Note: the PDK is modified. The flow below ran on IHP SG13G2 with a modified .lib file, in which the cells' delays, pin capacitances and power were randomly rescaled. The results are therefore not those of the original IHP SG13G2. The other PDK files (.lef, .gds, wire RC) are unchanged.

## config.mk

```make
export PLATFORM = ihp-sg13g2
export DESIGN_NAME = lane_widen_skid_flat
export DESIGN_NICKNAME = d
export VERILOG_FILES = /design/src/rtl/lane_widen_skid_pkg.sv /design/src/rtl/lane_widen_skid_if.sv /design/src/rtl/lane_widen_skid_lane_extend.sv /design/src/rtl/lane_widen_skid.sv /design/src/flat_wrapper.sv
export SDC_FILE = /design/constraint.sdc
export NUM_CORES = 1
export LEC_CHECK = 0
export ABC_CLOCK_PERIOD_IN_PS = 2510
export BUFFER_PORTS_ARGS = -buffer_cell sg13g2_buf_4
export CAP_MARGIN = 10
export CORE_MARGIN = 17
export CORE_UTILIZATION = 50
export DETAILED_ROUTE_END_ITERATION = 7
export LIB_FILES = /design/modified/sg13g2_stdcell_typ_1p20V_25C.lib
export PLACE_DENSITY = 0.71
export SLEW_MARGIN = 5
export SYNTH_ARGS = -nofsm -noshare
export SYNTH_HDL_FRONTEND = slang
export SYNTH_HIERARCHICAL = 1
export SYNTH_SLANG_ARGS = --single-unit
```

## constraint.sdc

```tcl
create_clock -name clk -period 2.51 [get_ports clk]
set_clock_uncertainty 0.15 [all_clocks]
set_input_delay 0.502 -clock clk [delete_from_list [all_inputs] [get_ports clk]]
set_output_delay 0.502 -clock clk [all_outputs]
set_load 0.05 [all_outputs]
```

## src/rtl/lane_widen_skid_pkg.sv

```systemverilog
// Shared definitions for the lane widener slice: skid-buffer state encoding,
// the shift-field width calculation and lane slicing helpers.
package widen_pkg;

   // Occupancy of the two-entry buffer (output register + skid register)
   typedef enum logic [1:0] {
      EMPTY = 2'd0,
      ONE   = 2'd1,
      TWO   = 2'd2
   } skid_state_t;

   // Default geometry: 8-bit capture samples widened for the 16-bit datapath
   localparam int DEF_NUM_LANES = 8;
   localparam int DEF_IN_W      = 8;
   localparam int DEF_OUT_W     = 16;
   localparam int DEF_CNT_W     = 32;

   // Width of the per-beat shift field: enough to encode 0..(OUT_W-IN_W), at least 1 bit
   function automatic int calc_shw(input int in_w, input int out_w);
      int r;
      r = $clog2(out_w - in_w + 1);
      return (r < 1) ? 1 : r;
   endfunction

   // Low bit index of a lane inside a packed multi-lane bus
   function automatic int lane_lo(input int lane, input int w);
      return lane * w;
   endfunction

endpackage

```

## src/rtl/lane_widen_skid_if.sv

```systemverilog
// Valid/ready stream bundle for the lane widener: input beat side with its
// per-beat extension controls, and the widened output beat side.
interface lane_widen_skid_if
   import widen_pkg::*;
#(
   parameter int NUM_LANES = DEF_NUM_LANES,
   parameter int IN_W      = DEF_IN_W,
   parameter int OUT_W     = DEF_OUT_W,
   parameter int SHW       = calc_shw(DEF_IN_W, DEF_OUT_W)
);

   logic                       in_valid;
   logic                       in_ready;
   logic [NUM_LANES*IN_W-1:0]  in_data;
   logic                       in_signed;
   logic [SHW-1:0]             in_shift;
   logic                       out_valid;
   logic                       out_ready;
   logic [NUM_LANES*OUT_W-1:0] out_data;

   // Producer of input beats and consumer of output beats
   modport master (
      output in_valid, in_data, in_signed, in_shift, out_ready,
      input  in_ready, out_valid, out_data
   );

   // The widener itself
   modport slave (
      input  in_valid, in_data, in_signed, in_shift, out_ready,
      output in_ready, out_valid, out_data
   );

endinterface

```

## src/rtl/lane_widen_skid_lane_extend.sv

```systemverilog
// Combinational widening of a single lane: zero/sign extension to OUT_W bits
// followed by a left shift clamped so the sample can never overflow.
module lane_extend #(
   parameter int IN_W  = 8,
   parameter int OUT_W = 16,
   parameter int SHW   = 4
) (
   input  logic [IN_W-1:0]  lane,
   input  logic             is_signed,
   input  logic [SHW-1:0]   shift,
   output logic [OUT_W-1:0] res
);

   generate
      if (OUT_W == IN_W) begin : g_pass
         // Equal widths leave no headroom, so the sample passes through unshifted
         assign res = lane;
      end else begin : g_widen
         localparam int MAXSH = OUT_W - IN_W;

         logic [OUT_W-1:0] ext;
         logic [SHW-1:0]   sh_c;

         // Extend, clamp the shift to the available headroom, then shift
         always_comb begin
            ext  = is_signed ? {{MAXSH{lane[IN_W-1]}}, lane} : {{MAXSH{1'b0}}, lane};
            sh_c = (shift > SHW'(MAXSH)) ? SHW'(MAXSH) : shift;
            res  = ext << sh_c;
         end
      end
   endgenerate

endmodule

```

## src/rtl/lane_widen_skid.sv

```systemverilog
// Multi-lane sample widener with a two-entry skid buffer.
// Each accepted beat is widened lane by lane on the way in, then held in the
// output register or, under backpressure, the skid register.
// Optional feature: define WIDEN_CNT_EN to add the beat_count output, a
// wrapping count of delivered output beats.
module lane_widen_skid
   import widen_pkg::*;
#(
   parameter int NUM_LANES = DEF_NUM_LANES,
   parameter int IN_W      = DEF_IN_W,
   parameter int OUT_W     = DEF_OUT_W
`ifdef WIDEN_CNT_EN
   ,
   parameter int CNT_W     = DEF_CNT_W
`endif
) (
   input  logic            clk,
   input  logic            rst,
   lane_widen_skid_if.slave bus
`ifdef WIDEN_CNT_EN
   ,
   output logic [CNT_W-1:0] beat_count
`endif
);

   localparam int SHW = calc_shw(IN_W, OUT_W);

   skid_state_t state;
   skid_state_t next_state;

   logic [NUM_LANES*OUT_W-1:0] res_beat;
   logic [NUM_LANES*OUT_W-1:0] out_reg;
   logic [NUM_LANES*OUT_W-1:0] skid_reg;

   logic in_ready_r;
   logic out_valid_c;
   logic in_fire;
   logic out_fire;
   logic load_out_res;
   logic load_out_skid;
   logic load_skid;

   genvar i;
   generate
      for (i = 0; i < NUM_LANES; i++) begin : g_lane
         lane_extend #(
            .IN_W  (IN_W),
            .OUT_W (OUT_W),
            .SHW   (SHW)
         ) u_ext (
            .lane      (bus.in_data[lane_lo(i, IN_W) +: IN_W]),
            .is_signed (bus.in_signed),
            .shift     (bus.in_shift),
            .res       (res_beat[lane_lo(i, OUT_W) +: OUT_W])
         );
      end
   endgenerate

   assign in_fire  = bus.in_valid & in_ready_r;
   assign out_fire = out_valid_c & bus.out_ready;

   // Buffer occupancy register; reset drops every queued beat
   always_ff @(posedge clk) begin
      if (rst) begin
         state <= EMPTY;
      end else begin
         state <= next_state;
      end
   end

   // Occupancy transitions from the input and output handshakes
   always_comb begin
      next_state = state;
      case (state)
         EMPTY: begin
            if (in_fire) next_state = ONE;
         end
         ONE: begin
            if (in_fire && !out_fire)      next_state = TWO;
            else if (!in_fire && out_fire) next_state = EMPTY;
         end
         TWO: begin
            if (out_fire) next_state = ONE;
         end
         default: next_state = EMPTY;
      endcase
   end

   // Decode which data register loads this cycle and whether output is valid
   always_comb begin
      out_valid_c   = (state != EMPTY);
      load_out_res  = 1'b0;
      load_out_skid = 1'b0;
      load_skid     = 1'b0;
      case (state)
         EMPTY: begin
            load_out_res = in_fire;
         end
         ONE: begin
            load_out_res = in_fire & out_fire;
            load_skid    = in_fire & ~out_fire;
         end
         TWO: begin
            load_out_skid = out_fire;
         end
         default: begin
            load_out_res = 1'b0;
         end
      endcase
   end

   // in_ready is registered from the next occupancy so it never follows out_ready combinationally
   always_ff @(posedge clk) begin
      if (rst) begin
         in_ready_r <= 1'b0;
      end else begin
         in_ready_r <= (next_state != TWO);
      end
   end

   // Output and skid data registers; output holds while stalled
   always_ff @(posedge clk) begin
      if (rst) begin
         out_reg  <= '0;
         skid_reg <= '0;
      end else begin
         if (load_out_res)       out_reg <= res_beat;
         else if (load_out_skid) out_reg <= skid_reg;
         if (load_skid)          skid_reg <= res_beat;
      end
   end

`ifdef WIDEN_CNT_EN
   // Count delivered output beats, wrapping naturally at the counter width
   always_ff @(posedge clk) begin
      if (rst) begin
         beat_count <= '0;
      end else if (out_fire) begin
         beat_count <= beat_count + 1'b1;
      end
   end
`endif

   assign bus.in_ready  = in_ready_r;
   assign bus.out_valid = out_valid_c;
   assign bus.out_data  = out_reg;

endmodule

```

## src/flat_wrapper.sv

```systemverilog
// flat-port wrapper written by rule: the top's interface ports become plain ports
module lane_widen_skid_flat import widen_pkg::*;
#(
   parameter int NUM_LANES = DEF_NUM_LANES,
   parameter int IN_W      = DEF_IN_W,
   parameter int OUT_W     = DEF_OUT_W

)
  (clk, rst, bus_in_valid, bus_in_data, bus_in_signed, bus_in_shift, bus_out_ready, bus_in_ready, bus_out_valid, bus_out_data);
  lane_widen_skid_if #(.NUM_LANES(NUM_LANES), .IN_W(IN_W), .OUT_W(OUT_W), .SHW((4))) bus_i ();
  input  logic clk;
  input  logic rst;
  input wire logic [$bits(bus_i.in_valid)-1:0] bus_in_valid;
  input wire logic [$bits(bus_i.in_data)-1:0] bus_in_data;
  input wire logic [$bits(bus_i.in_signed)-1:0] bus_in_signed;
  input wire logic [$bits(bus_i.in_shift)-1:0] bus_in_shift;
  input wire logic [$bits(bus_i.out_ready)-1:0] bus_out_ready;
  output wire logic [$bits(bus_i.in_ready)-1:0] bus_in_ready;
  output wire logic [$bits(bus_i.out_valid)-1:0] bus_out_valid;
  output wire logic [$bits(bus_i.out_data)-1:0] bus_out_data;
  assign bus_i.in_valid = bus_in_valid;
  assign bus_i.in_data = bus_in_data;
  assign bus_i.in_signed = bus_in_signed;
  assign bus_i.in_shift = bus_in_shift;
  assign bus_i.out_ready = bus_out_ready;
  assign bus_in_ready = bus_i.in_ready;
  assign bus_out_valid = bus_i.out_valid;
  assign bus_out_data = bus_i.out_data;
  lane_widen_skid #(.NUM_LANES(NUM_LANES), .IN_W(IN_W), .OUT_W(OUT_W)) u_core (.clk(clk), .rst(rst), .bus(bus_i));
endmodule
```

## ihp-sg13g2_excerpts/config.mk

```make
# From ihp-sg13g2/config.mk (excerpt)
# The design's config.mk overrides what is set with ?=.
export DONT_USE_CELLS += \
sg13g2_lgcp_1 \
sg13g2_sighold \
sg13g2_slgcp_1 \
sg13g2_dfrbp_2
export IO_PLACER_V ?= Metal2
export IO_PLACER_H ?= Metal3
export MIN_ROUTING_LAYER    ?= Metal2
export MAX_ROUTING_LAYER    ?= Metal5
```

## ihp-sg13g2_excerpts/tech.lef

```lef
# From ihp-sg13g2/lef/sg13g2_tech.lef (excerpt)
LAYER Metal2
  TYPE ROUTING ;
  DIRECTION VERTICAL ;
  PITCH 0.48 ;
  WIDTH 0.20 ;
END Metal2
LAYER Metal3
  TYPE ROUTING ;
  DIRECTION HORIZONTAL ;
  PITCH 0.42 ;
  WIDTH 0.20 ;
END Metal3
LAYER Metal4
  TYPE ROUTING ;
  DIRECTION VERTICAL ;
  PITCH 0.48 ;
  WIDTH 0.20 ;
END Metal4
LAYER Metal5
  TYPE ROUTING ;
  DIRECTION HORIZONTAL ;
  PITCH 0.42 ;
  WIDTH 0.20 ;
END Metal5
# From ihp-sg13g2/lef/sg13g2_stdcell.lef (excerpt)
SITE CoreSite
  CLASS CORE ;
  SIZE 0.48 BY 3.78 ;
END CoreSite
```

## ihp-sg13g2_excerpts/setRC.tcl

```tcl
# From ihp-sg13g2/setRC.tcl (excerpt)
# Resistance in kohm and capacitance in pF, per um of wire. Final timing uses extracted values instead.
set_layer_rc -layer Metal2 -resistance 2.53519E-03 -capacitance 1.69121E-04
set_layer_rc -layer Metal3 -resistance 1.54329E-03 -capacitance 1.82832E-04
set_layer_rc -layer Metal4 -resistance 6.31424E-04 -capacitance 1.66454E-04
set_layer_rc -layer Metal5 -resistance 6.84051E-04 -capacitance 8.57431E-05
set_wire_rc -signal -resistance 2.07259E-03 -capacitance 1.73072E-04
set_wire_rc -clock -resistance 2.48603E-03 -capacitance 1.44812E-04
```

## ihp-sg13g2_excerpts/modified/cells.lib

```liberty
/* modified .lib (not the original values) */
/* Excerpt of the modified library that the flow read. Cells: for some kinds of gate, the type with
   the most instances after synthesis of run 1. It also covers part of the worst setup path after
   layout of run 1. Some of that path's arcs have their delay table, with only the index points near
   the path's slews and loads. The other tables are samples, cut to their first index points. Other
   cells, attributes and tables are omitted. */
/* /design/modified/sg13g2_stdcell_typ_1p20V_25C.lib (modified) */
library (sg13g2_stdcell_typ_1p20V_25C) {
  delay_model : table_lookup;
  capacitive_load_unit (1,pf);
  leakage_power_unit : "1pW";
  time_unit : "1ns";
  voltage_unit : "1V";
  input_threshold_pct_fall : 50;
  input_threshold_pct_rise : 50;
  nom_voltage : 1.2;
  output_threshold_pct_fall : 50;
  output_threshold_pct_rise : 50;
  slew_lower_threshold_pct_fall : 20;
  slew_lower_threshold_pct_rise : 20;
  slew_upper_threshold_pct_fall : 80;
  slew_upper_threshold_pct_rise : 80;
  power_lut_template (POWER_7x7ds1) {
    variable_1 : input_transition_time;
    variable_2 : total_output_net_capacitance;
  }
  lu_table_template (TIMING_DELAY_7x7ds1) {
    variable_1 : input_net_transition;
    variable_2 : total_output_net_capacitance;
  }
  power_lut_template (passive_POWER_7x1ds1) {
    variable_1 : input_transition_time;
  }
  cell (sg13g2_a21oi_1) {
    area : 9.072;
    cell_leakage_power : 76.6996;
    pin (Y) {
      direction : "output";
      function : "!((A1*A2)+B1)";
      timing () {
        related_pin : "A1";
        timing_sense : negative_unate;
        timing_type : combinational;
        cell_rise (TIMING_DELAY_7x7ds1) {
          index_1 ("0.0186, 0.0966, 0.174");
          index_2 ("0.001, 0.0234, 0.039");
          values ( \
            "0.0403428, 0.153685, 0.231113", \
            "0.0624771, 0.181599, 0.259392", \
            "0.0745935, 0.205069, 0.283852" \
          );
        }
      }
      internal_power () {
        related_pin : "B1";
        rise_power (POWER_7x7ds1) {
          index_1 ("0.0186, 0.0966, 0.174");
          index_2 ("0.001, 0.0234, 0.039");
          values ( \
            "0.00324103, 0.00388768, 0.00382803", \
            "0.00315512, 0.00352801, 0.00359743", \
            "0.00337768, 0.00341738, 0.00350338" \
          );
        }
      }
    }
    pin (A1) {
      direction : "input";
      capacitance : 0.00319476;
      rise_capacitance : 0.00316508;
      fall_capacitance : 0.00322444;
    }
    pin (A2) {
      direction : "input";
      capacitance : 0.00323246;
      rise_capacitance : 0.00328157;
      fall_capacitance : 0.00318335;
    }
    pin (B1) {
      direction : "input";
      capacitance : 0.00305099;
      rise_capacitance : 0.00312573;
      fall_capacitance : 0.00297626;
    }
  }
  cell (sg13g2_and2_1) {
    area : 9.072;
    cell_leakage_power : 137.61;
    pin (X) {
      direction : "output";
      function : "(A*B)";
      timing () {
        related_pin : "A";
        timing_sense : positive_unate;
        timing_type : combinational;
        cell_rise (TIMING_DELAY_7x7ds1) {
          index_1 ("0.0186, 0.0966, 0.174");
          index_2 ("0.001, 0.0234, 0.039");
          values ( \
            "0.078894, 0.160748, 0.212754", \
            "0.1172, 0.200212, 0.252128", \
            "0.142337, 0.226332, 0.278517" \
          );
        }
      }
    }
    pin (A) {
      direction : "input";
      capacitance : 0.00236458;
      rise_capacitance : 0.00236626;
      fall_capacitance : 0.00236289;
    }
    pin (B) {
      direction : "input";
      capacitance : 0.00235859;
      rise_capacitance : 0.00240823;
      fall_capacitance : 0.00230895;
    }
  }
  cell (sg13g2_buf_4) {
    area : 14.5152;
    pin (X) {
      direction : "output";
      function : "A";
      timing () {
        related_pin : "A";
        timing_sense : positive_unate;
        timing_type : combinational;
        cell_rise (TIMING_DELAY_7x7ds1) {
          index_1 ("0.3294, 0.6408");
          index_2 ("0.001, 0.0936");
          values ( \
            "0.239961, 0.349135", \
            "0.323013, 0.443266" \
          );
        }
      }
    }
    pin (A) {
      direction : "input";
      capacitance : 0.00433152;
      rise_capacitance : 0.00451526;
      fall_capacitance : 0.00414778;
    }
  }
  cell (sg13g2_buf_8) {
    area : 23.5872;
    cell_leakage_power : 374.053;
    pin (X) {
      direction : "output";
      function : "A";
    }
    pin (A) {
      direction : "input";
      capacitance : 0.010022;
      rise_capacitance : 0.0101894;
      fall_capacitance : 0.00985458;
    }
  }
  cell (sg13g2_dfrbpq_1) {
    area : 48.9888;
    cell_leakage_power : 469.675;
    pin (Q) {
      direction : "output";
      function : "IQ";
      timing () {
        related_pin : "CLK";
        timing_sense : non_unate;
        timing_type : rising_edge;
        cell_rise (TIMING_DELAY_7x7ds1) {
          index_1 ("0.0186, 0.0966, 0.174");
          index_2 ("0.001, 0.0234, 0.039");
          values ( \
            "0.217274, 0.307963, 0.368172", \
            "0.269497, 0.360986, 0.421356", \
            "0.305177, 0.396498, 0.456853" \
          );
        }
      }
    }
    pin (CLK) {
      direction : "input";
      capacitance : 0.00307434;
      rise_capacitance : 0.00329598;
      fall_capacitance : 0.00281577;
      internal_power () {
        rise_power (passive_POWER_7x1ds1) {
          index_1 ("0.0186, 0.0966, 0.174");
          values ( \
            "0.0184482, 0.017803, 0.0178471" \
          );
        }
      }
    }
    pin (D) {
      direction : "input";
      capacitance : 0.00157578;
      rise_capacitance : 0.00156458;
      fall_capacitance : 0.00158699;
    }
    pin (RESET_B) {
      direction : "input";
      capacitance : 0.00564619;
      rise_capacitance : 0.00565721;
      fall_capacitance : 0.005637;
    }
    ff (IQ,IQN) {
      clear : "RESET_B'";
      clocked_on : "CLK";
      next_state : "D";
    }
  }
  cell (sg13g2_inv_1) {
    area : 5.4432;
    cell_leakage_power : 59.853;
    pin (Y) {
      direction : "output";
      function : "!(A)";
      timing () {
        related_pin : "A";
        timing_sense : negative_unate;
        timing_type : combinational;
        cell_rise (TIMING_DELAY_7x7ds1) {
          index_1 ("0.0186, 0.0966, 0.174");
          index_2 ("0.001, 0.0234, 0.039");
          values ( \
            "0.0170687, 0.0704644, 0.106354", \
            "0.0330617, 0.105725, 0.143044", \
            "0.0410512, 0.133655, 0.175327" \
          );
        }
      }
    }
    pin (A) {
      direction : "input";
      capacitance : 0.00275275;
      rise_capacitance : 0.00280243;
      fall_capacitance : 0.00270308;
    }
  }
  cell (sg13g2_mux2_1) {
    area : 18.144;
    cell_leakage_power : 214.315;
    pin (X) {
      direction : "output";
      function : "(!S*A0)+(S*A1)";
      timing () {
        related_pin : "A0";
        timing_sense : positive_unate;
        timing_type : combinational;
        cell_rise (TIMING_DELAY_7x7ds1) {
          index_1 ("0.0186, 0.0966");
          index_2 ("0.001, 0.0234, 0.039");
          values ( \
            "0.0769849, 0.1458, 0.189055", \
            "0.111591, 0.18073, 0.22408" \
          );
        }
      }
    }
    pin (A0) {
      direction : "input";
      capacitance : 0.00311422;
      rise_capacitance : 0.00316177;
      fall_capacitance : 0.00306665;
    }
    pin (A1) {
      direction : "input";
      capacitance : 0.00323076;
      rise_capacitance : 0.00327813;
      fall_capacitance : 0.0031834;
    }
    pin (S) {
      direction : "input";
      capacitance : 0.00565635;
      rise_capacitance : 0.00570818;
      fall_capacitance : 0.00560451;
    }
  }
  cell (sg13g2_nand2_1) {
    area : 7.2576;
    cell_leakage_power : 90.1826;
    pin (Y) {
      direction : "output";
      function : "!(A*B)";
      internal_power () {
        related_pin : "B";
        rise_power (POWER_7x7ds1) {
          index_1 ("0.0186, 0.0966, 0.174");
          index_2 ("0.001, 0.0234");
          values ( \
            "0.00385548, 0.00414709", \
            "0.00355396, 0.00387803", \
            "0.00378391, 0.00375615" \
          );
        }
      }
    }
    pin (A) {
      direction : "input";
      capacitance : 0.0031168;
      rise_capacitance : 0.00316185;
      fall_capacitance : 0.00307176;
    }
    pin (B) {
      direction : "input";
      capacitance : 0.00321637;
      rise_capacitance : 0.00334371;
      fall_capacitance : 0.00308902;
    }
  }
  cell (sg13g2_nand3b_1) {
    area : 12.7008;
    pin (Y) {
      direction : "output";
      function : "!(!A_N*B*C)";
      timing () {
        related_pin : "C";
        timing_sense : negative_unate;
        timing_type : combinational;
        cell_fall (TIMING_DELAY_7x7ds1) {
          index_1 ("0.0186, 0.0966, 0.174");
          index_2 ("0.001, 0.0234, 0.039");
          values ( \
            "0.0614394, 0.200237, 0.295317", \
            "0.0869261, 0.23149, 0.327079", \
            "0.103969, 0.258089, 0.354922" \
          );
        }
      }
    }
    pin (A_N) {
      direction : "input";
      capacitance : 0.00240036;
      rise_capacitance : 0.00243272;
      fall_capacitance : 0.002368;
    }
    pin (B) {
      direction : "input";
      capacitance : 0.00321094;
      rise_capacitance : 0.00332509;
      fall_capacitance : 0.00309677;
    }
    pin (C) {
      direction : "input";
      capacitance : 0.00322903;
      rise_capacitance : 0.00336004;
      fall_capacitance : 0.00309801;
    }
  }
  cell (sg13g2_nor2_1) {
    area : 7.2576;
    cell_leakage_power : 44.7787;
    pin (Y) {
      direction : "output";
      function : "!(A+B)";
    }
    pin (A) {
      direction : "input";
      capacitance : 0.00340556;
      rise_capacitance : 0.00337364;
      fall_capacitance : 0.00343748;
    }
    pin (B) {
      direction : "input";
      capacitance : 0.00326935;
      rise_capacitance : 0.0033519;
      fall_capacitance : 0.00318678;
    }
  }
  cell (sg13g2_nor2_2) {
    area : 10.8864;
    pin (Y) {
      direction : "output";
      function : "!(A+B)";
      timing () {
        related_pin : "B";
        timing_sense : negative_unate;
        timing_type : combinational;
        cell_rise (TIMING_DELAY_7x7ds1) {
          index_1 ("0.0966, 0.174, 0.3294");
          index_2 ("0.039, 0.0648, 0.108");
          values ( \
            "0.199717, 0.283311, 0.422257", \
            "0.235792, 0.321688, 0.461055", \
            "0.296023, 0.393241, 0.53993" \
          );
        }
      }
    }
    pin (A) {
      direction : "input";
      capacitance : 0.00649972;
      rise_capacitance : 0.00644851;
      fall_capacitance : 0.00655092;
    }
    pin (B) {
      direction : "input";
      capacitance : 0.00627684;
      rise_capacitance : 0.00644125;
      fall_capacitance : 0.00611241;
    }
  }
  cell (sg13g2_o21ai_1) {
    area : 9.072;
    cell_leakage_power : 92.4472;
    pin (Y) {
      direction : "output";
      function : "!((A1+A2)*B1)";
      timing () {
        related_pin : "A1";
        timing_sense : negative_unate;
        timing_type : combinational;
        cell_rise (TIMING_DELAY_7x7ds1) {
          index_1 ("0.0186, 0.0966, 0.174");
          index_2 ("0.001, 0.0234, 0.039");
          values ( \
            "0.0574837, 0.192319, 0.284646", \
            "0.0819995, 0.220188, 0.312758", \
            "0.0979402, 0.244038, 0.336947" \
          );
        }
      }
    }
    pin (A1) {
      direction : "input";
      capacitance : 0.00300068;
      rise_capacitance : 0.00308312;
      fall_capacitance : 0.00291824;
    }
    pin (A2) {
      direction : "input";
      capacitance : 0.00297313;
      rise_capacitance : 0.00313951;
      fall_capacitance : 0.00280676;
    }
    pin (B1) {
      direction : "input";
      capacitance : 0.00285657;
      rise_capacitance : 0.00293666;
      fall_capacitance : 0.00277648;
    }
  }
  cell (sg13g2_or2_1) {
    area : 9.072;
    cell_leakage_power : 121.789;
    pin (X) {
      direction : "output";
      function : "(A+B)";
      timing () {
        related_pin : "A";
        timing_sense : positive_unate;
        timing_type : combinational;
        cell_rise (TIMING_DELAY_7x7ds1) {
          index_1 ("0.0186, 0.0966, 0.174");
          index_2 ("0.001, 0.0234, 0.039");
          values ( \
            "0.064258, 0.139469, 0.188982", \
            "0.106625, 0.182432, 0.232006", \
            "0.133947, 0.210745, 0.260272" \
          );
        }
      }
    }
    pin (A) {
      direction : "input";
      capacitance : 0.00318469;
      rise_capacitance : 0.0031725;
      fall_capacitance : 0.00319687;
    }
    pin (B) {
      direction : "input";
      capacitance : 0.00296328;
      rise_capacitance : 0.00303016;
      fall_capacitance : 0.0028964;
    }
  }
  cell (sg13g2_tiehi) {
    area : 7.2576;
    cell_leakage_power : 62.1307;
    pin (L_HI) {
      direction : "output";
      function : "1";
    }
  }
}
```

# results with the modified .lib
# Yosys cells after proc, flatten, opt, wreduce, memory -nomap -nowiden
# Cells that the tools add are included.
dict set report classes {
  shift 8
  order_cmp 1
  eq_ne 3
  n_mux 19
  n_bitwise 5
  n_reduce_logical 7
}
# cell n
set op_table {}
lappend op_table {{$mux W128} 2}
lappend op_table {{$mux W16} 8}
lappend op_table {{$shl A16 B4 Y16} 8}
lappend op_table {{$mux W2} 4}
lappend op_table {{$pmux W2 S3} 1}
lappend op_table {{$and A1 B1 Y1} 4}
lappend op_table {{$gt A4 B4 Y1 const B} 1}
lappend op_table {{$mux W4} 1}
lappend op_table {{$reduce_bool A2 Y1} 2}
lappend op_table {{$eq A2 B1 Y1 const B} 1}
lappend op_table {{$eq A2 B2 Y1 const B} 1}
lappend op_table {{$logic_and A1 B1 Y1} 2}
lappend op_table {{$logic_not A1 Y1} 2}
lappend op_table {{$logic_not A2 Y1} 1}
lappend op_table {{$mux W1} 2}
lappend op_table {{$ne A2 B2 Y1 const B} 1}
lappend op_table {{$pmux W1 S2} 1}
lappend op_table {{$not A1 Y1} 1}
dict set report word_totals {
  out_inout_bits 130
  register_bits 259
  inputBits 73
  elab_cells 47
}

# Logic depth before layout (Yosys ltp)
# Gate-level depths: netlist of run 1.
dict set report depth {
  depth_word 7
  mapped_depth 8
}

# Hierarchy
# Netlist of run 1, hierarchy kept.
# module cells_per_inst instances area_each_um2 seq_area_each_um2
set modules_own_cells {}
lappend modules_own_cells {lane_widen_skid 1293 1 23231.6 12688.1}
lappend modules_own_cells {lane_extend 83 8 988.6 0.0}

# Worst setup path before layout of run 1
# No wires, ideal clock.
dict set report synth_timing {
  path_type {register to register}
  from {register u_core.in_ready_r (netlist: u_core/bus.in_ready)}
  to {register u_core.out_reg[108] (netlist: u_core/bus.out_data[108])}
  n_path_buf 4
  path_stages_with_launch 9
  required_ns 2.173
  path_slack_ns 0.828
  arrival_ns 1.344
  path_cell_list {dfrbpq_1 -> nand3b_1 -> buf_4 -> nor2b_2 -> buf_8 -> buf_16 -> buf_16 -> a21oi_2 -> a221oi_1}
}
dict set report synth_via {
  elab_chain_cells 4
  elab_cells_between_ends 5
  classes_between {2 x mux; 2 x bitwise; 1 x reduce/logical}
}
# item line
set synth_lines {}
lappend synth_lines {{start, declared} lane_widen_skid.sv:35} ;# logic in_ready_r;
lappend synth_lines {{start signal, assigned} lane_widen_skid.sv:117} ;# in_ready_r <= (next_state != TWO);
lappend synth_lines {{$and A1 B1 Y1 *} lane_widen_skid.sv:59} ;# assign in_fire = bus.in_valid & in_ready_r;
lappend synth_lines {{$and A1 B1 Y1} lane_widen_skid.sv:100} ;# load_out_res = in_fire & out_fire;
lappend synth_lines {{$pmux W1 S2 *} lane_widen_skid.sv:95} ;# case (state)
lappend synth_lines {{$mux W128 / $reduce_bool A2 Y1 (equally long branches)} n/a}
lappend synth_lines {{end signal, assigned} lane_widen_skid.sv:127} ;# if (load_out_res) out_reg <= res_beat;
lappend synth_lines {{end signal, assigned} lane_widen_skid.sv:128} ;# else if (load_out_skid) out_reg <= skid_reg;
lappend synth_lines {{end, declared} lane_widen_skid.sv:32} ;# logic [NUM_LANES*OUT_W-1:0] out_reg;
# Mark *: on every way between the ends. The rest lies on a longest branch, timed or not.
# A chain may end at the register's enable or synchronous reset.

# Worst setup path after layout of run 1
dict set report layout_timing {
  from {register u_core.in_ready_r (netlist: u_core/bus.in_ready)}
  to {register u_core.skid_reg[76]}
}
dict set report layout_via {
  elab_chain_cells 3
}
# item line
set layout_lines {}
lappend layout_lines {{$and A1 B1 Y1} lane_widen_skid.sv:59}
lappend layout_lines {{$and A1 B1 Y1} lane_widen_skid.sv:101} ;# load_skid = in_fire & ~out_fire;
lappend layout_lines {{$mux W1} lane_widen_skid.sv:95}
lappend layout_lines {{end signal, assigned} lane_widen_skid.sv:129} ;# if (load_skid) skid_reg <= res_beat;
lappend layout_lines {{end, declared} lane_widen_skid.sv:33} ;# logic [NUM_LANES*OUT_W-1:0] skid_reg;
# No other way between the ends.

# The excerpt's cells in the synthesized netlist of run 1
# lib_cell n total_area_um2
set synth_cells_by_type {}
lappend synth_cells_by_type {nand2_1 456 3309.5}
lappend synth_cells_by_type {dfrbpq_1 259 12688.1}
lappend synth_cells_by_type {inv_1 216 1175.7}
lappend synth_cells_by_type {a21oi_1 188 1705.5}
lappend synth_cells_by_type {o21ai_1 65 589.7}
lappend synth_cells_by_type {mux2_1 59 1070.5}
lappend synth_cells_by_type {nor2_1 51 370.1}
lappend synth_cells_by_type {buf_8 50 1179.4}
lappend synth_cells_by_type {and2_1 41 372.0}
lappend synth_cells_by_type {buf_4 25 362.9}
lappend synth_cells_by_type {nor2_2 10 108.9}
lappend synth_cells_by_type {nand3b_1 2 25.4}
lappend synth_cells_by_type {or2_1 2 18.1}
lappend synth_cells_by_type {tiehi 1 7.3}
lappend synth_cells_by_type {{other types (17)} 532 8157.2}
lappend synth_cells_by_type {total 1957 31140.2}

# Cell delays on the worst setup path of the routed design of run 1
# Extracted parasitics: loads include the wires, and delays are computed at the effective capacitance, not at the whole load.
dict set report layout_path_start {
  path_type {register to register}
  launch_clock_arrival_ns 0.4380
}
# lib_cell arc edges wire_delay_in_ns input_transition_ns load_pF arc_delay_ns t_out_ns
set layout_arcs {}
lappend layout_arcs {dfrbpq_1 {CLK -> Q} {rise -> rise} 0.0000 0.0351 0.0192 0.3021 0.7402}
lappend layout_arcs {nand3b_1 {C -> Y} {rise -> fall} 0.0002 0.1189 0.0300 0.2790 1.0193}
lappend layout_arcs {nor2_2 {B -> Y} {fall -> rise} 0.0009 0.2710 0.0805 0.4175 1.4376}
lappend layout_arcs {buf_4 {A -> X} {rise -> rise} 0.0029 0.4014 0.0332 0.2978 1.7384}
lappend layout_arcs {buf_1 {A -> X} {rise -> rise} 0.0005 0.0805 0.0303 0.2080 1.9470}
lappend layout_arcs {nand2_1 {B -> Y} {rise -> fall} 0.0004 0.1669 0.0044 0.0931 2.0405}
lappend layout_arcs {a21oi_1 {A1 -> Y} {fall -> rise} 0.0000 0.0545 0.0068 0.0805 2.1210}
dict set report layout_capture {
  arrival_ns 2.1211
  required_ns 2.6134
  path_slack_ns 0.4923
}

# results with the modified .lib
==> metrics list, run 1 <==
* Beginning of the critical path: u_core/bus.in_ready$_SDFF_PP0_
* Crit-path cells: nand3b_1 > nor2_2 > buf_4 > buf_1 > nand2_1 > a21oi_1
* Number of max-fanout violations in the final report: 0
- The cell area that synthesis handed to floorplanning was 31100 um^2.
- Clock tree synthesis inserted a total of 42 buffers.
- The path class of the tightest hold or removal check is input port to flop.
* Worst path slowest cell: nor2_2
* IO Port Bufs: 202
- Unrepaired setup endpoints after global routing: no
* Upper clock frequency limit: 496 MHz
- Worst Max-Slew Pin Slew: 0.556 ns
- Aggregate global-route resource usage: 0.108
- In this run the worst path has a maximum fanout of 6.
* Worst r2r dst: u_core/skid_reg[76]$_SDFFE_PP0P_
* Max Slew Vio Count: 0
- Maximum number of pins on one net before global-route repair: 9
- The core region is 61200 um^2.
- Required time of the critical path: 2.61 ns
* Total iterations of the first detailed-routing run: 5
- IO Count: 203
- The clock tree synthesis step divided the H-tree into 3 levels.
* Seq/Total Area, Yosys: 0.407
- Of the post-synthesis cell area, the dominant cell type holds 0.407.
* Die Area: 80400 um^2
- Post-synthesis area per instance: 15.9 um^2
* Post-route cell area: 37500 um^2
- After detailed routing, the average wire length per cell comes to 25.9 um.
* Hold buffers post-CTS: 0
- Commonest register cell after synthesis: dfrbpq_1
* Ratio of final minimum period to clock period: 0.804
- TritonCTS built the clock tree.
* Iteration-0 DRC count of the detailed router: 1143
- The tree is rooted in a buf_8.
- Leaving out fill and tap cells, the most frequent cell in the layout is nand2_1.
* Source-to-sink clock delay at the later pin of the worst-skew pair: 0.44 ns
- Placed Instance Area: 35500 um^2
- Synthesis inferred 259 register bits.
* Rel. slew slack: 0.778
* Via count of the first global-routing pass: 15900
- The Yosys step of the flow raised 12 warnings.
* LEAKAGE: 1670 nW
- In this design, the stage delay of the slowest critical-path cell is 0.42 ns.
- In the final design database the tool counted 2667 nets.
- Vias per std cell: 6.06
* Startpoint types: flop
* CP Capture Type: flop
- Across all layers, the routed design uses 15800 vias.
- Setup Total Neg Slack: 0 ns
* Power density over the cells: 451 nW/um^2
* Global-route congestion overflow total: 0
- By area the synthesized netlist is led by dfrbpq_1 (41%), nand2_1 (11%), a221oi_1 (7.4%).
- Number of nets still failing antenna checks after routing: 0
- The final layout contains routed wiring with a total length of 67400 um.
* Number of failing hold endpoints at the final stage: 0
- Clock-pin slew was measured on the worst setup and hold paths at 0.04 ns.
- Max-cap violations in this run came to 0.
* Number of failing setup endpoints in the final timing report: 0
- Startpoint of the worst-slack reg-to-reg timing path: u_core/bus.in_ready$_SDFF_PP0_
* Most used cells in the layout excluding fill and tap cells: nand2_1 (456), dfrbpq_1 (259), tiehi (259)
- Overall die width: 284 um
- Global-route wire length before repair: 106000 um
- Cell count of the worst reg-to-reg path: 6
- From bottom edge to top edge, the die measures 284 um.
- Core Rows: 65
- The tree built by TritonCTS fans out to 259 sinks.
* Arrival time at the worst endpoint: 2.12 ns
- The number of antenna diodes in the final layout is 0.
* Type of the worst setup path: flop to flop
* Cell type with the highest aggregate area in the netlist: dfrbpq_1
* Dpl hpwl: 54100 um
* Worst IR Drop VDD: 9730 uV
- The congestion estimate from routability-driven global placement came to 0.528.
- Number of remaining DRC errors: 0
- Number of setup buffers added after CTS: 0
* Number of cells produced by synthesis: 1957
- Number of well-tap cells placed: 0
- The flow ran to the end, and the final reports show no timing, DRC or antenna violations.
- In the final layout, the share of cells above drive strength 1 is 0.172.
- Setup slack on the worst reg-to-reg path comes out at 0.49 ns.
- Clock Tree Buf Depth: 3
* Initial antenna violation count: 0
- Post-CTS repair changed the size of 0 cells.
- The netlist uses 31 different library cells.
* Initial Utilization: 0.509
* Final min period: 2.02 ns
* Timing endpoint of the critical path: u_core/skid_reg[76]$_SDFFE_PP0P_
* Growth of design area from synthesis to finish: 20.5%
- The filler cells instantiated in the layout total 3198.
-- kinds of logic (layout without fill, tap and decap cells) --
logic type | after synthesis | after routing | share of synthesized area
AO/OA/AOI/OAI | 577 | 577 | 0.217
other | 1 | 259 | 0.000233
flip-flops | 259 | 259 | 0.407
AND/OR/NAND/NOR | 647 | 647 | 0.164
multiplexers | 91 | 91 | 0.0735
buffers and inverters | 382 | 767 | 0.137
-- worst min-delay path by stage --
| stage | startpoint | endpoint | slack [ns] | depth (start not counted) |
|---|---|---|---|---|
| after floorplan | u_core/skid_reg[103]$_SDFFE_PP0P_ | u_core/skid_reg[103]$_SDFFE_PP0P_ | 0.21 | 2 |
| after global placement | u_core/skid_reg[104]$_SDFFE_PP0P_ | u_core/skid_reg[104]$_SDFFE_PP0P_ | 0.21 | 2 |
| after detailed placement | u_core/skid_reg[72]$_SDFFE_PP0P_ | u_core/skid_reg[72]$_SDFFE_PP0P_ | 0.22 | 2 |
| after CTS | bus_out_ready | u_core/state[1]$_SDFF_PP0_ | 0.07 | 2 |
| after global routing | bus_out_ready | u_core/state[1]$_SDFF_PP0_ | 0.06 | 2 |
| final | bus_out_ready | u_core/state[1]$_SDFF_PP0_ | 0.12 | 2 |
-- Yosys cell counts (25+ instances only) --
| cell | instances |
|---|---|
| a21oi_2 | 93 |
| a221oi_1 | 159 |
| o21ai_1 | 65 |
| nor2_1 | 51 |
| buf_1 | 36 |
| buf_2 | 33 |
| and2_1 | 41 |
| a22oi_1 | 56 |
| buf_4 | 25 |
| nand2_1 | 456 |
| a21oi_1 | 188 |
| mux2_1 | 59 |
| buf_8 | 50 |
| inv_1 | 216 |
| mux4_1 | 32 |
| dfrbpq_1 | 259 |
-- power breakdown --
part	total (W)	switching [W]	internal, W
registers	0.00972	0.0000753	0.00964
clock network	0.00548	0.00143	0.00405
logic	0.00173	0.000913	0.000821
-- cell type report --
| type | instances | area [um^2] | share of cell area |
|---|---|---|---|
| Multi-Input combinational cell | 1315 | 14200 | 0.378 |
| Sequential cell | 259 | 12700 | 0.338 |
| Timing Repair Buffer | 501 | 5550 | 0.148 |
| Clock buffer | 50 | 2070 | 0.0552 |
| Tie cell | 259 | 1880 | 0.0501 |
| Inverter | 216 | 1180 | 0.0313 |
-- routing by layer --
layer	routed length (um)	part of all wire	track usage	vias to the layer above
Metal4	2780	0.041	0.00315	0
Metal1	-	-	-	8029
Metal3	29200	0.43	0.166	492
Metal5	0	0	0	-
Metal2	35500	0.53	0.274	7244
-- per-stage QoR --
| step | worst slack, ns | instances | hold WS (ns) | power (W) | utilization |
|---|---|---|---|---|---|
| 6_report | 0.492 | 2600 | 0.117 | 0.0169 | 0.613 |
| 5_1_grt | 0.303 | 2600 | 0.0619 | 0.0173 | 0.613 |
| 4_1_cts | 0.431 | 2600 | 0.0668 | 0.0170 | 0.613 |
| 3_5_place_dp | 0.171 | 2550 | 0.218 | 0.0115 | 0.579 |
| 3_3_place_gp | 0.239 | 2549 | 0.214 | 0.0115 | 0.579 |
| 2_1_floorplan | 0.828 | 2215 | 0.206 | 0.0110 | - |
-- worst max-delay path: cells and delay by family (launching register included) --
family          cells  cell delay, ns
buf+inv             2            0.51
flops               1            0.30
compound gates      1            0.08
simple gates        3            0.79
No activity file was read; power rests on OpenSTA's default activity.
==> inputs of run 2 (changes only) <==
--- a/config.mk
+++ b/config.mk
@@ -5,7 +5,7 @@
 export SDC_FILE = /design/constraint.sdc
 export NUM_CORES = 1
 export LEC_CHECK = 0
-export ABC_CLOCK_PERIOD_IN_PS = 2510
+export ABC_CLOCK_PERIOD_IN_PS = 2000
 export BUFFER_PORTS_ARGS = -buffer_cell sg13g2_buf_4
 export CAP_MARGIN = 10
 export CORE_MARGIN = 17
==> constraint.sdc (replaced) <==
create_clock -name clk -period 2 [get_ports clk]
set_clock_uncertainty 0.15 [all_clocks]
set_input_delay 0.4 -clock clk [delete_from_list [all_inputs] [get_ports clk]]
set_output_delay 0.4 -clock clk [all_outputs]
set_load 0.05 [all_outputs]
# results with the modified .lib
==> run 2 against run 1 <==
Sequential share of layout area shrank 1.0 points; cell area grew 3.2%; worst hold slack lost 0.058 ns; fmax grew 8.5%; final cell count grew 1.3%; register-to-register slack lost 0.35 ns; count of clock-buffer cells in the layout is the same.
==> metrics list, run 2 (synthesis gave the netlist of run 1 again) <==
- Static timing analysis puts the maximum clock frequency at 538 MHz.
- The congestion estimate from routability-driven global placement came to 0.529.
- Antenna cells: 0
- Data on the critical path arrives at its endpoint at 1.97 ns.
- Number of well-tap cells placed: 0
- Net count, final: 2700
- Summing all flip-flop and latch instances after layout gives 12700 um^2.
* Setup Total Neg Slack: 0 ns
- Beginning of the critical path: u_core/state[1]$_SDFF_PP0_
- Number of buffers created by CTS: 42
* Clock tree from TritonCTS: done
- The worst-case IR drop observed on VDD is 28500 uV.
- Vias per std cell: 6.11
- Die Area: 80400 um^2
* Power density over the cells: 553 nW/um^2
- The die is 284 um tall.
- At the worst endpoint, the required time is 2.11 ns.
- Unrepaired setup endpoints after global routing: no
- Rel. slew slack: 0.864
- The clock passes through at most 3 buffers.
- Detailed placement finished with a half-perimeter wire length of 55900 um.
- Area of the core: 61200 um^2
* Most used cells in the layout excluding fill and tap cells: nand2_1 (456), dfrbpq_1 (259), tiehi (259)
* Non-filler cells in the finished layout: 2633
* Number of failing hold endpoints at the final stage: 0
- Growth of design area from synthesis to finish: 24.4%
- 203 I/O pins were placed.
* Vias: 16100
* Core Rows: 65
- STA classifies the critical path endpoint as a flop.
- LEAKAGE: 1600 nW
- The max-fanout violation count is 0.
- Detailed-route wire length: 69600 um
- The startpoint identified for the worst hold timing path is bus_out_ready.
* Number of remaining DRC errors: 0
* Most common cell after layout, fill and taps aside: nand2_1
* Post-DR wirelength/cell: 26.4 um
* Iteration-0 DRC count of the detailed router: 1104
- IO Port Bufs: 202
- Overall die width: 284 um
- Entering global routing, the biggest net connects 9 pins.
- Footprint of the multi-input gates: 14200 um^2
* Share of cells above drive strength 1: 0.202
- Number of failing setup endpoints in the final timing report: 0
* Maximum net fanout on the critical path: 8
- Filler Cells Inserted: 3140
* Max Slew Vio Count: 0
- Max-cap violation count: 0
* Total iterations of the first detailed-routing run: 5
* Total placed cells including tap cells: 2574
* Final min period: 1.86 ns
* # H-tree levels: 3
* Sink Count: 259
- Class of the worst hold path: input port to flop
- Status: finished clean
- The critical path is of the flop to flop type.
- Library cell used as clock root buffer: buf_8
* Source-to-sink clock delay at the later pin of the worst-skew pair: 0.45 ns
- Startpoint of the worst-slack reg-to-reg timing path: u_core/state[1]$_SDFF_PP0_
- The worst setup path is launched from a flop.
* Initial Utilization: 0.509
* Global-route wire length before repair: 109000 um
- The total overflow left after global routing is 0.
- Aggregate global-route resource usage: 0.112
* Register clock-pin slew on the reported worst setup and hold paths: 0.04 ns
- Worst Max-Slew Pin Slew: 0.342 ns
- Number of nets still failing antenna checks after routing: 0
* Via count of the first global-routing pass: 16200
- Ratio of final minimum period to clock period: 0.929
- Initial antenna violation count: 0
[run 2: changes by cell type in the layout (fill, tap and decap cells not counted)]
| cell | delta |
|---|---|
| buf_4 | +7 |
| buf_1 | -53 |
| buf_2 | +30 |
| buf_8 | +45 |
| buf_16 | +3 |
| dlygate4sd3_1 | +1 |
[run 2: worst paths after layout]
kind,endpoint,slack [ns],depth (start not counted)
setup / recovery,u_core/skid_reg[127]$_SDFFE_PP0P_,0.14,9
hold / removal,u_core/bus.in_ready$_SDFF_PP0_,0.06,3
setup reg to reg,u_core/skid_reg[127]$_SDFFE_PP0P_,0.14,9
hold reg to reg,u_core/skid_reg[106]$_SDFFE_PP0P_,0.23,2
[run 2: final cells by class]
class | count | area share
Tie cell | 259 | 0.0485
Timing Repair Buffer | 534 | 0.174
Clock buffer | 50 | 0.0535
Sequential cell | 259 | 0.328
Inverter | 216 | 0.0303
Multi-Input combinational cell | 1315 | 0.366
[run 2: stage by stage]
stage	area (um^2)	hold WS [ns]	total power [W]	setup WS [ns]	util
6_report	38700	0.0594	0.0214	0.141	0.633
5_1_grt	38700	0.0202	0.0218	0.00692	0.633
4_1_cts	38600	0.0203	0.0214	0.0254	0.631
3_5_place_dp	36500	0.217	0.0146	-0.243	0.597
3_3_place_gp	36500	0.212	0.0146	-0.0336	0.596
2_1_floorplan	33000	0.206	0.0138	0.318	-
[run 2: repair_timing]
action / CTS / global route
setup endpoints to repair: 21 / 36
endpoints found under the hold margin: 1 / 0
hold buffers: 1 / 0
resized for setup: 5 / 6
gates cloned: 0 / 0
pin swaps: 1 / 0
setup buffers: 1 / 7
[run 2: critical path, cell delays in order, from the launching register on]
cell      delay [ns]
dfrbpq_1        0.29
nand3b_1        0.25
buf_2           0.19
nor2_2          0.10
buf_8           0.15
buf_8           0.13
buf_8           0.10
buf_2           0.15
nand2_1         0.09
a21oi_1         0.07
[run 2: routing by layer]
layer / up-vias / GRT usage / routed length [um]
Metal4: 2 / 0.00181 / 3060
Metal1: 8098 / - / -
Metal5: - / 0 / 1
Metal3: 504 / 0.171 / 29800
Metal2: 7477 / 0.288 / 36700
[run 2: report_power, final]
group,switching [W],internal (W)
combinational,0.00117,0.00116
sequential,0.0000921,0.0121
clock,0.00182,0.00508
total,0.00308,0.0183
==> inputs of run 3 (changes only) <==
--- a/config.mk
+++ b/config.mk
@@ -10,11 +10,11 @@
 export CAP_MARGIN = 10
 export CORE_MARGIN = 17
 export CORE_UTILIZATION = 50
+export CTS_BUF_LIST = sg13g2_buf_2 sg13g2_buf_4 sg13g2_buf_8
 export DETAILED_ROUTE_END_ITERATION = 7
 export LIB_FILES = /design/modified/sg13g2_stdcell_typ_1p20V_25C.lib
 export PLACE_DENSITY = 0.71
 export SLEW_MARGIN = 5
 export SYNTH_ARGS = -nofsm -noshare
 export SYNTH_HDL_FRONTEND = slang
-export SYNTH_HIERARCHICAL = 1
 export SYNTH_SLANG_ARGS = --single-unit
# results with the modified .lib
==> run 3 against run 2 <==
Synthesized cell count decreased by 11%; combinational power decreased by 3%; first-iteration DRC count increased by 22%; largest cell class unchanged; highest routed layer unchanged.
==> metrics list, run 3 <==
- Status: finished clean
- The smallest clock period supported by the final layout is computed as 1.93 ns.
* Core Rows: 63
* Most frequent cells after synthesis: dfrbpq_1 (259), a21oi_1 (235), mux2_1 (183), nand2_1 (168), o21ai_1 (142)
* Filler Cells Inserted: 2963
- Number of nets still failing antenna checks after routing: 0
- For the worst setup path, the data arrival time is 2.02 ns.
- The tightest min-delay check is of the input port to flop type.
* Cell with the most instances after synthesis: dfrbpq_1
* CP Capture Type: flop
- The worst hold path begins at bus_in_data[40].
- Global-route wire length before repair: 114000 um
- The worst hold path passes through 3 cells.
- Of the cells placed in the final design, the portion with a size suffix greater than 1 is 0.178.
- Setup repair after global routing could not meet its margin everywhere.
* Startpoint of the worst-slack reg-to-reg timing path: u_core.state[0]$_SDFF_PP0_
- The clock drives 259 sinks.
- Cell count of the worst reg-to-reg path: 9
- In the synthesized netlist, the number of instances is 1733.
- For this floorplan the total number of well-tap instances is 0.
- Aggregate global-route resource usage: 0.129
- Of the post-synthesis cell area, the dominant cell type holds 0.431.
- Post-layout total power: 0.0188 W
* Crit-path cells: nand2b_1 > nor2_2 > buf_2 > buf_8 > buf_2 > buf_8 > and3_1 > a21oi_1 > nor2_1
- Number of failing setup endpoints in the final timing report: 0
- Growth of design area from synthesis to finish: 21.7%
* FF+latch count, synth: 259
- Post-synthesis area per instance: 17.0 um^2
* Highest cell delay on the worst timing path: 0.29 ns
* Vias per std cell: 6.50
- Library cell used as clock root buffer: buf_8
- Based on the critical path, the design can be clocked at up to 518 MHz.
* Worst r2r dst: u_core.skid_reg[96]$_SDFFE_PP0P_
* # H-tree levels: 3
- Initial antenna violation count: 0
- IO Port Bufs: 202
- Post-route cell area: 35800 um^2
- Entering global routing, the biggest net connects 9 pins.
* Max-cap violation count: 0
- The first detailed-routing pass took 5 iterations.
- Dpl hpwl: 62500 um
- VDD sags by at most 23700 uV.
- Combined buffer and inverter count along the critical path: 4
- Clock Tree Buf Depth: 3
* Number of max-fanout violations in the final report: 0
- For this run, the number of Yosys warnings is 1.
- By startpoint and endpoint, the worst setup path is classified as flop to flop.
- TritonCTS built the clock tree.
- Cell type with the highest aggregate area in the netlist: dfrbpq_1
- Setup slack after placement: -0.315 ns
- Seq/Total Area, Yosys: 0.431
* Initial Utilization: 0.511
- Hold buffers post-CTS: 0
- Summed over all cells, the static leakage comes to 1550 nW.
* Worst Max-Slew Pin Slew: 0.438 ns
- Along the worst path, the maximum fanout reaches 8.
- Headroom to the max-slew limit came out at 0.825.
- Detailed-route wire length: 76800 um
- By area the synthesized netlist is led by dfrbpq_1 (43%), mux2_1 (11%), a21oi_1 (7.2%).
- In the layout the commonest cells are dfrbpq_1 (259), tiehi (259), a21oi_1 (235).
- 0 antenna diodes ended up in the layout.
- Die Area: 76500 um^2
- Buffers inserted during clock tree synthesis total 42.
- Hold-critical path endpoint: u_core.bus.out_data[80]$_SDFFE_PP0P_
* Ratio of final minimum period to clock period: 0.966
- Placed Instance Area: 34600 um^2
- The number of global-route vias before repair was 15100.
- The most used flip-flop cell after synthesis is dfrbpq_1.
- Register clock-pin slew on the reported worst setup and hold paths: 0.05 ns
- Die boundary height: 277 um
- On the critical path the largest part of the delay comes from buffers and inverters.
* Worst path slowest cell: dfrbpq_1
- Number of failing hold endpoints at the final stage: 0
- Max Slew Vio Count: 0
- Hold Worst Slack: 0.107 ns
- Net count, final: 2413
- For the worst setup path, the data required time is 2.09 ns.
- The first routing iteration left 1342 violations.
- The worst setup path is launched from a flop.
- Vias: 15300
- Area of the mapped netlist: 29400 um^2
* RePlAce Congestion: 0.556
- Area of the core: 57600 um^2
- The total overflow left after global routing is 0.
- The worst path meets setup with 0.0690 ns of slack.
- Number of remaining DRC errors: 0
* Power density over the cells: 524 nW/um^2
- After detailed routing, the average wire length per cell comes to 32.7 um.
* Source-to-sink clock delay at the later pin of the worst-skew pair: 0.43 ns
- The floorplan step set the die width to 277 um.
- Netlist cell types: 33
- The setup check on the worst reg-to-reg path leaves a slack of 0.07 ns.
- 203 I/O pins were placed.
[run 3: routing by layer]
layer / vias up / routed length, um / GRT usage
Metal5: - / 183 / 0
Metal4: 22 / 4670 / 0.00659
Metal3: 686 / 33900 / 0.204
Metal2: 7228 / 38000 / 0.318
Metal1: 7318 / - / -
[run 3: final cells by class]
cell class / count / area [um^2] / area share
multi-input cells: 1223 / 13400 / 0.375
flip-flops and latches: 259 / 12700 / 0.354
repair buffers: 540 / 6540 / 0.183
tie cells: 259 / 1880 / 0.0525
clock buffers: 50 / 1160 / 0.0325
inverters: 15 / 83.5 / 0.00233
clock inverters: 2 / 14.5 / 0.000406
[run 3: worst min-delay path: cells and delay by family]
kind	cells	cell delay, ns
buf+inv	1	0.11
compound gates	1	0.07
simple gates	1	0.04
[run 3: worst max-delay path by stage]
stage / startpoint / to / depth (start not counted)
after floorplan: bus_in_shift[0] / u_core.bus.out_data[103]$_SDFFE_PP0P_ / 8
after global placement: bus_in_shift[0] / u_core.bus.out_data[5]$_SDFFE_PP0P_ / 7
after detailed placement: bus_in_valid / u_core.skid_reg[79]$_SDFFE_PP0P_ / 9
after CTS: u_core.state[1]$_SDFF_PP0_ / u_core.skid_reg[69]$_SDFFE_PP0P_ / 8
after global routing: u_core.state[1]$_SDFF_PP0_ / u_core.bus.out_data[63]$_SDFFE_PP0P_ / 8
final: u_core.state[0]$_SDFF_PP0_ / u_core.skid_reg[96]$_SDFFE_PP0P_ / 9
[run 3: metrics by stage]
| stage | utilization | setup TNS, ns | std cells |
|---|---|---|---|
| after detailed placement | 0.600 | -6.12 | 2293 |
| after global placement | 0.600 | -0.147 | 2292 |
| after CTS | 0.621 | 0 | 2348 |
| after floorplan | - | 0 | 1991 |
| after global routing | 0.621 | -0.164 | 2348 |
| final | 0.621 | 0 | 2348 |
[run 3: logic make-up after synthesis]
kind of cell / count (synthesis) / synth area share
other: 1 / 0.000247
buffers and inverters: 250 / 0.112
multiplexers: 207 / 0.139
AO/OA/AOI/OAI: 511 / 0.175
flip-flops: 259 / 0.431
AND/OR/NAND/NOR: 505 / 0.142
[run 3: what timing repair did]
action	in CTS	in global routing
setup endpoints to repair	24	31
setup buffers	3	0
gates resized for setup	1	6
[run 3: power breakdown]
group / internal, W / switching (W)
combinational: 0.00110 / 0.00116
clock: 0.00281 / 0.00152
sequential: 0.0121 / 0.0000960
